--- config.mk ---
export PLATFORM = asap7
export DESIGN_NAME = pri_req_latch
export DESIGN_NICKNAME = d
export VERILOG_FILES = /design/src/rtl/pri_req_latch.sv
export SDC_FILE = /design/constraint.sdc
export NUM_CORES = 1
export LEC_CHECK = 0
export BUFFER_PORTS_ARGS = -buffer_cell BUFx2_ASAP7_75t_R
export CAP_MARGIN = 30
export CORE_ASPECT_RATIO = 1.75
export CORE_MARGIN = 1
export CORE_UTILIZATION = 49
export CORNER = BC
export DETAILED_ROUTE_END_ITERATION = 10
export GPL_TIMING_DRIVEN = 0
export PLACE_DENSITY = 0.72
export SYNTH_ARGS = -nofsm -noshare
export SYNTH_HDL_FRONTEND = slang
export SYNTH_SLANG_ARGS = --single-unit
--- constraint.sdc ---
# times in ps, capacitances in fF
create_clock -name clock -period 515 [get_ports clock]
set_clock_uncertainty 15 [all_clocks]
set_input_delay 25.75 -clock clock [delete_from_list [all_inputs] [get_ports clock]]
set_output_delay 25.75 -clock clock [all_outputs]
set_load 1 [all_outputs]
--- src/rtl/pri_req_latch.sv ---
// Request-capture stage ahead of the priority encoder: synchronizes raw request
// lines, latches rising edges as sticky pending bits and serves the highest one.
module pri_req_latch #(
    parameter int WIDTH = 16,
    parameter int IDX_W = 4
) (
    input  logic             clock,
    input  logic             reset,
    input  logic             enable,
    input  logic [WIDTH-1:0] req_in,
    input  logic             out_ready,
    input  logic             clr_overrun,
    output logic             out_valid,
    output logic [IDX_W-1:0] out_idx,
    output logic [WIDTH-1:0] pending,
    output logic [IDX_W:0]   pending_cnt,
    output logic [WIDTH-1:0] overrun
);

    logic [WIDTH-1:0] s1;
    logic [WIDTH-1:0] s2;
    logic [WIDTH-1:0] s3;
    logic [WIDTH-1:0] rise;
    logic [WIDTH-1:0] take;

    // Later iterations overwrite earlier ones, so the highest set bit wins.
    function automatic logic [IDX_W-1:0] top_index(input logic [WIDTH-1:0] v);
        logic [IDX_W-1:0] idx;
        idx = '0;
        for (int i = 0; i < WIDTH; i++) begin
            if (v[i]) idx = IDX_W'(i);
        end
        return idx;
    endfunction

    function automatic logic [IDX_W:0] pop_count(input logic [WIDTH-1:0] v);
        logic [IDX_W:0] cnt;
        cnt = '0;
        for (int i = 0; i < WIDTH; i++) begin
            cnt = cnt + (IDX_W+1)'(v[i]);
        end
        return cnt;
    endfunction

    // Two-flop synchronizer plus one history flop for edge detection.
    always_ff @(posedge clock or posedge reset) begin
        if (reset) begin
            s1 <= '0;
            s2 <= '0;
            s3 <= '0;
        end else begin
            s1 <= req_in;
            s2 <= s1;
            s3 <= s2;
        end
    end

    assign rise        = s2 & ~s3;
    assign out_idx     = top_index(pending);
    assign out_valid   = enable & (|pending);
    assign pending_cnt = pop_count(pending);

    always_comb begin
        take = '0;
        for (int i = 0; i < WIDTH; i++) begin
            take[i] = out_valid & out_ready & (out_idx == IDX_W'(i));
        end
    end

    // A fresh edge coinciding with acceptance re-arms the bit and is not an overrun.
    always_ff @(posedge clock or posedge reset) begin
        if (reset) begin
            pending <= '0;
            overrun <= '0;
        end else begin
            pending <= rise | (pending & ~take);
            overrun <= (rise & pending & ~take) | (overrun & ~{WIDTH{clr_overrun}});
        end
    end

endmodule

==> results of run 1 <==
-- sequential cells by signal (all words and copies together), names as in the netlist --
| name | cells |
|---|---|
| overrun | 16 |
| pending | 16 |
| s1 | 16 |
| s2 | 16 |
| s3 | 16 |
-- worst max path at each step --
stage	from	endpoint	depth (start not counted)
2_1_floorplan	pending[13]	pending_cnt[3]	11
3_3_place_gp	pending[13]	pending_cnt[3]	12
3_5_place_dp	pending[13]	pending_cnt[3]	12
4_1_cts	pending[13]	pending_cnt[3]	12
5_1_grt	pending[13]	pending_cnt[3]	12
6_report	pending[9]	pending_cnt[3]	12
-- per-layer routing --
| layer | up-vias | GRT usage | wire length, um |
|---|---|---|---|
| M4 | 43 | 0.0325 | 86 |
| M6 | 0 | 0 | 0 |
| M1 | 1284 | - | - |
| M3 | 182 | 0.190 | 528 |
| M7 | - | 0 | 0 |
| M5 | 0 | 0.0324 | 42 |
| M2 | 1905 | 0.148 | 274 |
-- cells in the mapped netlist, types with 2 or more instances --
master and count:
AND2x2 18, AND3x1 3, AND4x1 5, AO211x2 3, AO21x1 16, AO32x1 12
BUFx2 3, DFFASRHQNx1 80, FAx1 10, INVx1 82, MAJx2 2, NAND2x1 7
NOR2x1 2, OA211x2 4, OA21x2 3, OAI21x1 5, OAI22x1 6, OR3x1 9
OR4x1 6, OR4x2 2, XNOR2x2 5, XOR2x2 2
-- layout by cell type, fill, tap and decap left out, types with 3 or more instances in the layout --
| cell type | count |
|---|---|
| BUFx2 | 136 |
| INVx1 | 81 |
| DFFASRHQNx1 | 80 |
| TIEHIx1 | 80 |
| AND2x2 | 18 |
| AO21x1 | 16 |
| AO32x1 | 12 |
| FAx1 | 10 |
| OR3x1 | 9 |
| BUFx4 | 9 |
| NAND2x1 | 7 |
| OAI22x1 | 6 |
| OR4x1 | 6 |
| OAI21x1 | 5 |
| AND4x1 | 5 |
| XNOR2x2 | 5 |
| OA211x2 | 4 |
| AND3x1 | 3 |
| INVx3 | 3 |
| OA21x2 | 3 |
| AO211x2 | 3 |
-- power by group through the flow --
stage          Sequential, mW  Combinational (mW)  Clock, mW
5_1_grt                 0.207               0.108      0.149
2_1_floorplan           0.213              0.0638          0
3_5_place_dp            0.212              0.0903          0
4_1_cts                 0.207               0.102      0.144
6_report                0.207               0.102      0.142
3_3_place_gp            0.214              0.0879          0
-- layout make-up --
| type | count | area (um^2) | share of cell area |
|---|---|---|---|
| sequential | 80 | 30.3 | 0.449 |
| multi-input combinational | 126 | 14.8 | 0.220 |
| timing repair buffer | 135 | 10.1 | 0.149 |
| inverter | 83 | 3.67 | 0.0544 |
| tie | 80 | 3.50 | 0.0518 |
| tap | 96 | 2.80 | 0.0414 |
| clock inverter | 7 | 1.06 | 0.0157 |
| clock buffer | 9 | 0.919 | 0.0136 |
| buffer | 4 | 0.365 | 0.00539 |
-- cell families after synthesis --
group | after synthesis | share of synthesized area
simple gates | 55 | 0.105
other cells | 1 | 0.000888
flops | 80 | 0.616
compound gates | 52 | 0.127
fa+ha+maj | 12 | 0.0468
xor+xnor | 7 | 0.0228
buf+inv | 87 | 0.0817
-- stage by stage --
stage               setup WS [ps]  std cells  cell area (um^2)  power (mW)
CTS                          15.2        619              67.5       0.453
floorplan                     112        373              52.7       0.277
detailed placement           69.4        531              60.3       0.303
global route                 1.30        620              67.6       0.465
finish                       20.7        620              67.6       0.451
global placement             78.8        530              59.9       0.301
-- worst register-to-register path: cells and delay by family, from the launching register on --
kind / cells / stage delay, ps
flops: 1 / 57
simple gates: 2 / 41
compound gates: 3 / 111
-- repair_timing --
action / CTS / global route
hold buffers: 72 / 0
resized for setup: 0 / 0
setup buffers: 0 / 1
setup endpoints to repair: 0 / 1
endpoints found under the hold margin: 60 / 0
==> flow_metrics.env, run 1 <==
export IMPL_status="completed"
export IMPL_wirelength_um=931
export IMPL_ys_warn_count=1
export IMPL_holdPathEnd="pending[14]"
export IMPL_critPathLaunchType="flop"
export IMPL_cts_buffer_depth=2
export IMPL_hold_viol_final=0
export IMPL_powerDensity_nw_per_um2=6670
export IMPL_hpwl_um=703
export IMPL_die_h_um=15.3
export IMPL_wl_per_cell_um=1.50
export IMPL_hp_start="enable"
export IMPL_htree_levels=3
export IMPL_p_leak_nw=31.7
export IMPL_fillCellCount=515
export IMPL_rsz0062_at_grt="false"
export IMPL_cts_tree="built"
export IMPL_clkLatencyLatePin_ps=48
export IMPL_fin_crit_ps=494
export IMPL_r2r_cells=5
export IMPL_critPathKind="flop to primary output"
export IMPL_cpPeakStageDelay_ps=57
export IMPL_root_buffer="BUFx4"
export IMPL_drc=0
export IMPL_finalSetupViolations=0
export IMPL_die_x_um=9.58
export IMPL_drtIter0Drc=47
export IMPL_final_layout_size_suffix_gt1_frac=0.382
export IMPL_path_clk_slew_ps=20
export IMPL_r2r_start="pending[13]"
export IMPL_cp_end_kind="primary output"
export IMPL_netlist_area_um2=49.2
export IMPL_row_count=48
export IMPL_p_sw_frac=0.323
export IMPL_vias=3414
export IMPL_start_util=0.506
export IMPL_maxCapViolCount=0
export IMPL_cts_sinks=80
export IMPL_hold_slack_ps=2.60
export IMPL_final_nets=550
export IMPL_port_buffers=61
export IMPL_seq_area_frac_synth=0.616
export IMPL_period_share=0.960
export IMPL_synth_avg_cell_area_um2=0.167
export IMPL_slew_violations=0
export IMPL_synth_area_top_cells="DFFASRHQNx1, INVx1, FAx1"
export IMPL_dr_pass1_iters=2
export IMPL_areaGrowthSynthToFinish_pct=37.3
export IMPL_grt_start_max_net_pins=45
export IMPL_crit_buf_inv=4
export IMPL_synth_seq_cells=80
export IMPL_grt_pass1_vias=3304
export IMPL_yosysTopAreaCell="DFFASRHQNx1"
export IMPL_reg2reg_to="pending[8]"
export IMPL_crit_family="adder cells"
export IMPL_die_area_um2=146
export IMPL_synth_ff_type="DFFASRHQNx1"
export IMPL_synth_top_area_share=0.616
export IMPL_relSlewSlack=0.621
export IMPL_cts_buffers=9
export IMPL_crit_slowest_cell="FAx1"
export IMPL_pwr_share_clk=0.314
export IMPL_antenna_cells=0
export IMPL_worst_slew_pin_slew_ps=121
export IMPL_p_sw_mw=0.146
export IMPL_overflow=0
export IMPL_worstHoldPathCells=4
export IMPL_ioPinCount=63
export IMPL_postSynthCellCount=294
export IMPL_grt_pass1_wl_um=1510
export IMPL_comb_power_share=0.227
export IMPL_ys_types=31
export IMPL_ys_async_sr_fraction=1.00
export IMPL_vias_per_cell=5.51
export IMPL_gp_congestion=0.569
export IMPL_vdd_drop_max_mv=1.57
export IMPL_coreArea_um2=97.3
export IMPL_p_int_mw=0.305
export IMPL_min_path_type="input port to flop"
export IMPL_reg2reg_slack_ps=278
export IMPL_antenna_left=0
export IMPL_post_route_util=0.695
export IMPL_p_seq_frac=0.459
export IMPL_crit_top_cell="FAx1"
export IMPL_max_freq_mhz=2020
export IMPL_cp_max_fo=5
export IMPL_critPathRequiredTime_ps=474
export IMPL_fin_tns_setup_ps=0
export IMPL_cp_arrival_ps=454
export IMPL_worstPathCellList="INVx1 -> FAx1 -> FAx1 -> INVx1 -> FAx1 -> INVx1 -> FAx1 -> AND2x2 -> MAJx2 -> MAJx2 -> XNOR2x2 -> BUFx2"
export IMPL_track_usage=0.0832
Note: power is estimated with default switching activity, not from simulation.
==> run 2: changes to the inputs <==
--- a/config.mk
+++ b/config.mk
@@ -13,2 +13,3 @@
 export CORNER = BC
+export CTS_BUF_LIST = BUFx4_ASAP7_75t_R
 export DETAILED_ROUTE_END_ITERATION = 10
==> constraint.sdc (replaced) <==
# times in ps, capacitances in fF
create_clock -name clock -period 515 [get_ports clock]
set_clock_uncertainty 15 [all_clocks]
set_input_delay 77.25 -clock clock [delete_from_list [all_inputs] [get_ports clock]]
set_output_delay 77.25 -clock clock [all_outputs]
set_load 1 [all_outputs]
==> run 2 against run 1 <==
  * The run now ends with setup timing unresolved
  * Via count down 7.9%
  * Sequential share of layout area up 2.9 points
  * Setup slack worse by 22 ps
  * Sequential power about the same
  * Routed wire length down 5.6%
  * Core utilization down 4.2 points
  * Critical endpoint unchanged
  * Total power down 1.1%
  * First-iteration DRC count up 23%
  * Design area down 6.0%
==> flow_metrics.env, run 2 (synthesis results as in run 1) <==
export IMPL_row_count=48
export IMPL_final_layout_size_suffix_gt1_frac=0.317
export IMPL_cp_max_fo=2
export IMPL_worstHoldPathCells=1
export IMPL_relSlewSlack=0.624
export IMPL_cts_buffers=9
export IMPL_slew_violations=0
export IMPL_path_clk_slew_ps=20
export IMPL_wl_m2_um=250
export IMPL_reg2reg_slack_ps=274
export IMPL_fillCellCount=532
export IMPL_root_buffer="BUFx4"
export IMPL_antenna_cells=0
export IMPL_start_util=0.506
export IMPL_maxCapViolCount=0
export IMPL_grt_pass1_vias=3053
export IMPL_critPathKind="flop to primary output"
export IMPL_vdd_drop_max_mv=1.58
export IMPL_reg2reg_to="overrun[8]"
export IMPL_wl_m3_um=488
export IMPL_areaGrowthSynthToFinish_pct=29.0
export IMPL_vias=3144
export IMPL_r2r_cells=6
export IMPL_multi_input_area_um2=14.8
export IMPL_drtIter0Drc=58
export IMPL_worst_slew_pin_slew_ps=120
export IMPL_track_usage=0.0788
export IMPL_gp_congestion=0.569
export IMPL_cts_tree="built"
export IMPL_port_buffers=61
export IMPL_cts_buffer_depth=2
export IMPL_cp_end_kind="primary output"
export IMPL_clkLatencyLatePin_ps=48
export IMPL_max_freq_mhz=1940
export IMPL_layout_common_cells="DFFASRHQNx1, TIEHIx1, INVx1, BUFx2, AND2x2"
export IMPL_cts_sinks=80
export IMPL_die_area_um2=146
export IMPL_ioPinCount=63
export IMPL_holdPathEnd="s1[8]"
export IMPL_hold_slack_ps=10.7
export IMPL_hold_buffers=0
export IMPL_grt_pass1_wl_um=1420
export IMPL_status="finished with violations"
export IMPL_fin_ws_ps=-1.07
export IMPL_wl_per_cell_um=1.57
export IMPL_overflow=0
export IMPL_violations="setup timing"
export IMPL_hpwl_um=703
export IMPL_vias_per_cell=5.62
export IMPL_dr_pass1_iters=3
export IMPL_htree_levels=3
export IMPL_critPathLaunchType="flop"
export IMPL_final_nets=489
export IMPL_wirelength_um=879
export IMPL_hp_start="req_in[8]"
export IMPL_cp_arrival_ps=424
export IMPL_wl_m4_um=90
export IMPL_power_mw=0.446
export IMPL_powerDensity_nw_per_um2=7020
export IMPL_drc=0
export IMPL_min_path_type="input port to flop"
export IMPL_antenna_left=0
export IMPL_coreArea_um2=97.3
export IMPL_r2r_start="pending[13]"
export IMPL_die_x_um=9.58
export IMPL_die_h_um=15.3
export IMPL_top_layer="M5"
export IMPL_period_share=1.00
export IMPL_rsz0062_at_grt="true"
export IMPL_seq_area_um2=30.3
export IMPL_grt_start_max_net_pins=45
export IMPL_hold_viol_final=0
export IMPL_fin_crit_ps=516
export IMPL_critPathRequiredTime_ps=423
export IMPL_p_leak_nw=30.0
export IMPL_finalSetupViolations=1
[run 2: final cells by class]
type	count	area share
plain buffers	4	0.00574
inverters	83	0.0604
multi-input cells	126	0.234
repair buffers	74	0.0925
flip-flops and latches	80	0.477
clock buffers	9	0.0145
clock inverters	7	0.0168
tie cells	80	0.0551
well taps	96	0.0441
[run 2: worst max-delay path: stages (launching register included)]
cell and delay (ps):
DFFASRHQNx1 44, BUFx6f 17, INVx5 6, FAx1 44, FAx1 44, INVx1 17
FAx1 42, INVx1 14, FAx1 52, AND2x2 24, MAJx2 20, MAJx2 20
XNOR2x2 20, BUFx3 12
[run 2: how the worst max path moves through the flow]
stage	start	end	slack [ps]	depth (start not counted)
3_3_place_gp	pending[13]	pending_cnt[3]	27	12
3_5_place_dp	pending[13]	pending_cnt[3]	18	12
5_1_grt	pending[15]	pending_cnt[3]	-21	13
2_1_floorplan	pending[13]	pending_cnt[3]	61	11
6_report	pending[15]	pending_cnt[3]	-1	13
4_1_cts	pending[15]	pending_cnt[3]	-7	13
[run 2: timing repair]
item	in CTS	in global routing
resized for setup	13	2
setup buffers	11	1
endpoints found under the hold margin	0	0
setup endpoints to repair	4	4
pin swaps	11	4
[run 2: power by group]
part           switching, mW  total [mW]  internal [mW]
Clock                 0.0894       0.141         0.0516
Sequential           0.00630       0.207          0.200
Combinational         0.0475      0.0980         0.0504
Total                  0.143       0.446          0.302
[run 2: stage by stage]
stage	area (um^2)	utilization	setup TNS (ps)	cells	worst slack, ps
2_1_floorplan	52.7	-	0	373	60.8
3_3_place_gp	59.9	0.616	0	530	27.3
3_5_place_dp	60.3	0.620	0	531	17.9
4_1_cts	63.4	0.652	-7.42	558	-7.42
5_1_grt	63.5	0.653	-50.1	559	-21.1
6_report	63.5	0.653	-1.07	559	-1.07
[run 2: metal layers]
layer / GRT usage / vias up
M7: 0 / -
M6: 0 / 0
M5: 0.0355 / 0
M4: 0.0342 / 47
M3: 0.175 / 181
M2: 0.139 / 1753
M1: - / 1163
==> run 3: changes to the inputs <==
Settings changed: REMOVE_ABC_BUFFERS set to 1.
==> run 3 against run 2 <==
  * The flow now finishes without violations
  * Global-route usage about the same
  * Die area unchanged
  * Total power down 2.9%
  * First-iteration DRC count down 19%
  * Non-clock buffer count unchanged
  * Sequential cell count unchanged
  * Clock power down 6%
  * Register-to-register slack better by 2 ps
  * Maximum frequency up 1.9%
  * Final cell count unchanged
  * Critical endpoint unchanged
  * Combinational power down 5.6%
  * Design area down 1.0%
==> flow_metrics.env, run 3 (synthesis results as in run 1) <==
export IMPL_status="completed"
export IMPL_multi_input_area_um2=14.8
export IMPL_fin_ws_ps=8.74
export IMPL_cp_max_fo=4
export IMPL_grt_start_max_net_pins=46
export IMPL_root_buffer="BUFx4"
export IMPL_hpwl_um=684
export IMPL_coreArea_um2=97.3
export IMPL_p_leak_nw=29.9
export IMPL_pwr_share_clk=0.307
export IMPL_port_buffers=62
export IMPL_p_int_mw=0.299
export IMPL_wl_m3_um=490
export IMPL_ioPinCount=63
export IMPL_wl_m4_um=102
export IMPL_vias=3218
export IMPL_die_area_um2=146
export IMPL_areaGrowthSynthToFinish_pct=27.7
export IMPL_critPathRequiredTime_ps=423
export IMPL_power_mw=0.433
export IMPL_htree_levels=3
export IMPL_die_x_um=9.58
export IMPL_clkLatencyLatePin_ps=47
export IMPL_wl_per_cell_um=1.58
export IMPL_comb_power_share=0.214
export IMPL_gp_congestion=0.557
export IMPL_antenna_left=0
export IMPL_wl_m2_um=243
export IMPL_reg2reg_slack_ps=276
export IMPL_top_layer="M5"
export IMPL_antenna_cells=0
export IMPL_min_path_type="input port to flop"
export IMPL_vdd_drop_max_mv=2.01
export IMPL_die_h_um=15.3
export IMPL_final_cell_area_um2=62.9
export IMPL_cts_sinks=80
export IMPL_drc=0
export IMPL_vias_per_cell=5.76
export IMPL_hold_viol_final=0
export IMPL_relSlewSlack=0.633
export IMPL_fin_crit_ps=506
export IMPL_grt_pass1_wl_um=1420
export IMPL_cts_buffers=9
export IMPL_seq_area_um2=30.3
export IMPL_layout_common_cells="DFFASRHQNx1, TIEHIx1, INVx1, BUFx2, AND2x2"
export IMPL_wirelength_um=886
export IMPL_placed_area_um2=60.0
export IMPL_final_layout_size_suffix_gt1_frac=0.315
export IMPL_finalSetupViolations=0
export IMPL_fin_tns_setup_ps=0
export IMPL_p_sw_mw=0.134
export IMPL_cts_tree="built"
export IMPL_worst_slew_pin_slew_ps=117
export IMPL_path_clk_slew_ps=19
export IMPL_final_nets=489
export IMPL_maxCapViolCount=0
export IMPL_overflow=0
export IMPL_grt_pass1_vias=3090
export IMPL_row_count=48
export IMPL_max_freq_mhz=1980
export IMPL_track_usage=0.0791
export IMPL_powerDensity_nw_per_um2=6880
export IMPL_critPathKind="flop to primary output"
export IMPL_cp_arrival_ps=414
export IMPL_cts_buffer_depth=2
export IMPL_dr_pass1_iters=4
export IMPL_p_sw_frac=0.310
export IMPL_start_util=0.506
export IMPL_rsz0062_at_grt="true"
export IMPL_cp_end_kind="primary output"
export IMPL_drtIter0Drc=47
export IMPL_slew_violations=0
export IMPL_post_place_ws_ps=20.8
export IMPL_fillCellCount=522
export IMPL_period_share=0.983
export IMPL_critPathLaunchType="flop"
export IMPL_p_seq_frac=0.479
[run 3: cell count changes in the layout (fill, tap and decap cells not counted), sizes merged]
cell / before / now
CKINVDC: 2 / 0
INV: 88 / 89
BUF: 87 / 88
[run 3: layout make-up]
| cell class | instances | area share |
|---|---|---|
| clock buffer | 10 | 0.0162 |
| tie | 80 | 0.0557 |
| tap | 96 | 0.0445 |
| multi-input combinational | 126 | 0.236 |
| timing repair buffer | 78 | 0.0981 |
| sequential | 80 | 0.482 |
| clock inverter | 6 | 0.00696 |
| inverter | 83 | 0.0601 |
[run 3: worst paths after layout]
check                             from             end  depth (start not counted)
setup / recovery           pending[15]  pending_cnt[3]                         12
hold / removal               req_in[0]           s1[0]                          1
setup reg to reg           pending[13]      pending[8]                          6
hold reg to reg                  s1[8]           s2[8]                          1
max in group asynchronous        reset      overrun[8]                          3
min in group asynchronous        reset           s1[5]                          2
[run 3: repair_timing]
action / 4_1_cts / 5_1_grt
gates resized for setup: 4 / 4
setup buffers: 9 / 6
setup endpoints to repair: 4 / 4
hold buffers: 0 / 0
pin swaps: 5 / 9
[run 3: routing by layer]
metal / global-route usage / vias up
M7: 0 / -
M6: 0 / 0
M5: 0.0358 / 0
M4: 0.0374 / 56
M3: 0.175 / 207
M2: 0.138 / 1792
M1: - / 1163
[run 3: stage by stage]
| stage | cells | utilization | hold WS [ps] |
|---|---|---|---|
| global placement | 527 | 0.613 | 15.9 |
| CTS | 553 | 0.640 | 10.5 |
| finish | 559 | 0.646 | 11.9 |
| detailed placement | 528 | 0.617 | 16.4 |
| global route | 559 | 0.646 | 7.96 |
| floorplan | 369 | - | 15.8 |
[run 3: power groups by stage]
stage          sequential [mW]  clock, mW  combinational, mW
6_report                 0.207      0.133             0.0925
5_1_grt                  0.208      0.142             0.0973
4_1_cts                  0.207      0.135             0.0898
3_5_place_dp             0.213          0             0.0880
3_3_place_gp             0.214          0             0.0857
2_1_floorplan            0.213          0             0.0613
[run 3: worst max-delay path, stage by stage (launching register included)]
cell and delay (ps):
DFFASRHQNx1 47, INVx2 14, FAx1 47, FAx1 44, INVx1 16, FAx1 40, INVx1 15, FAx1 44
AND2x2 26, MAJx2 20, MAJx2 20, XNOR2x2 20, BUFx3 12
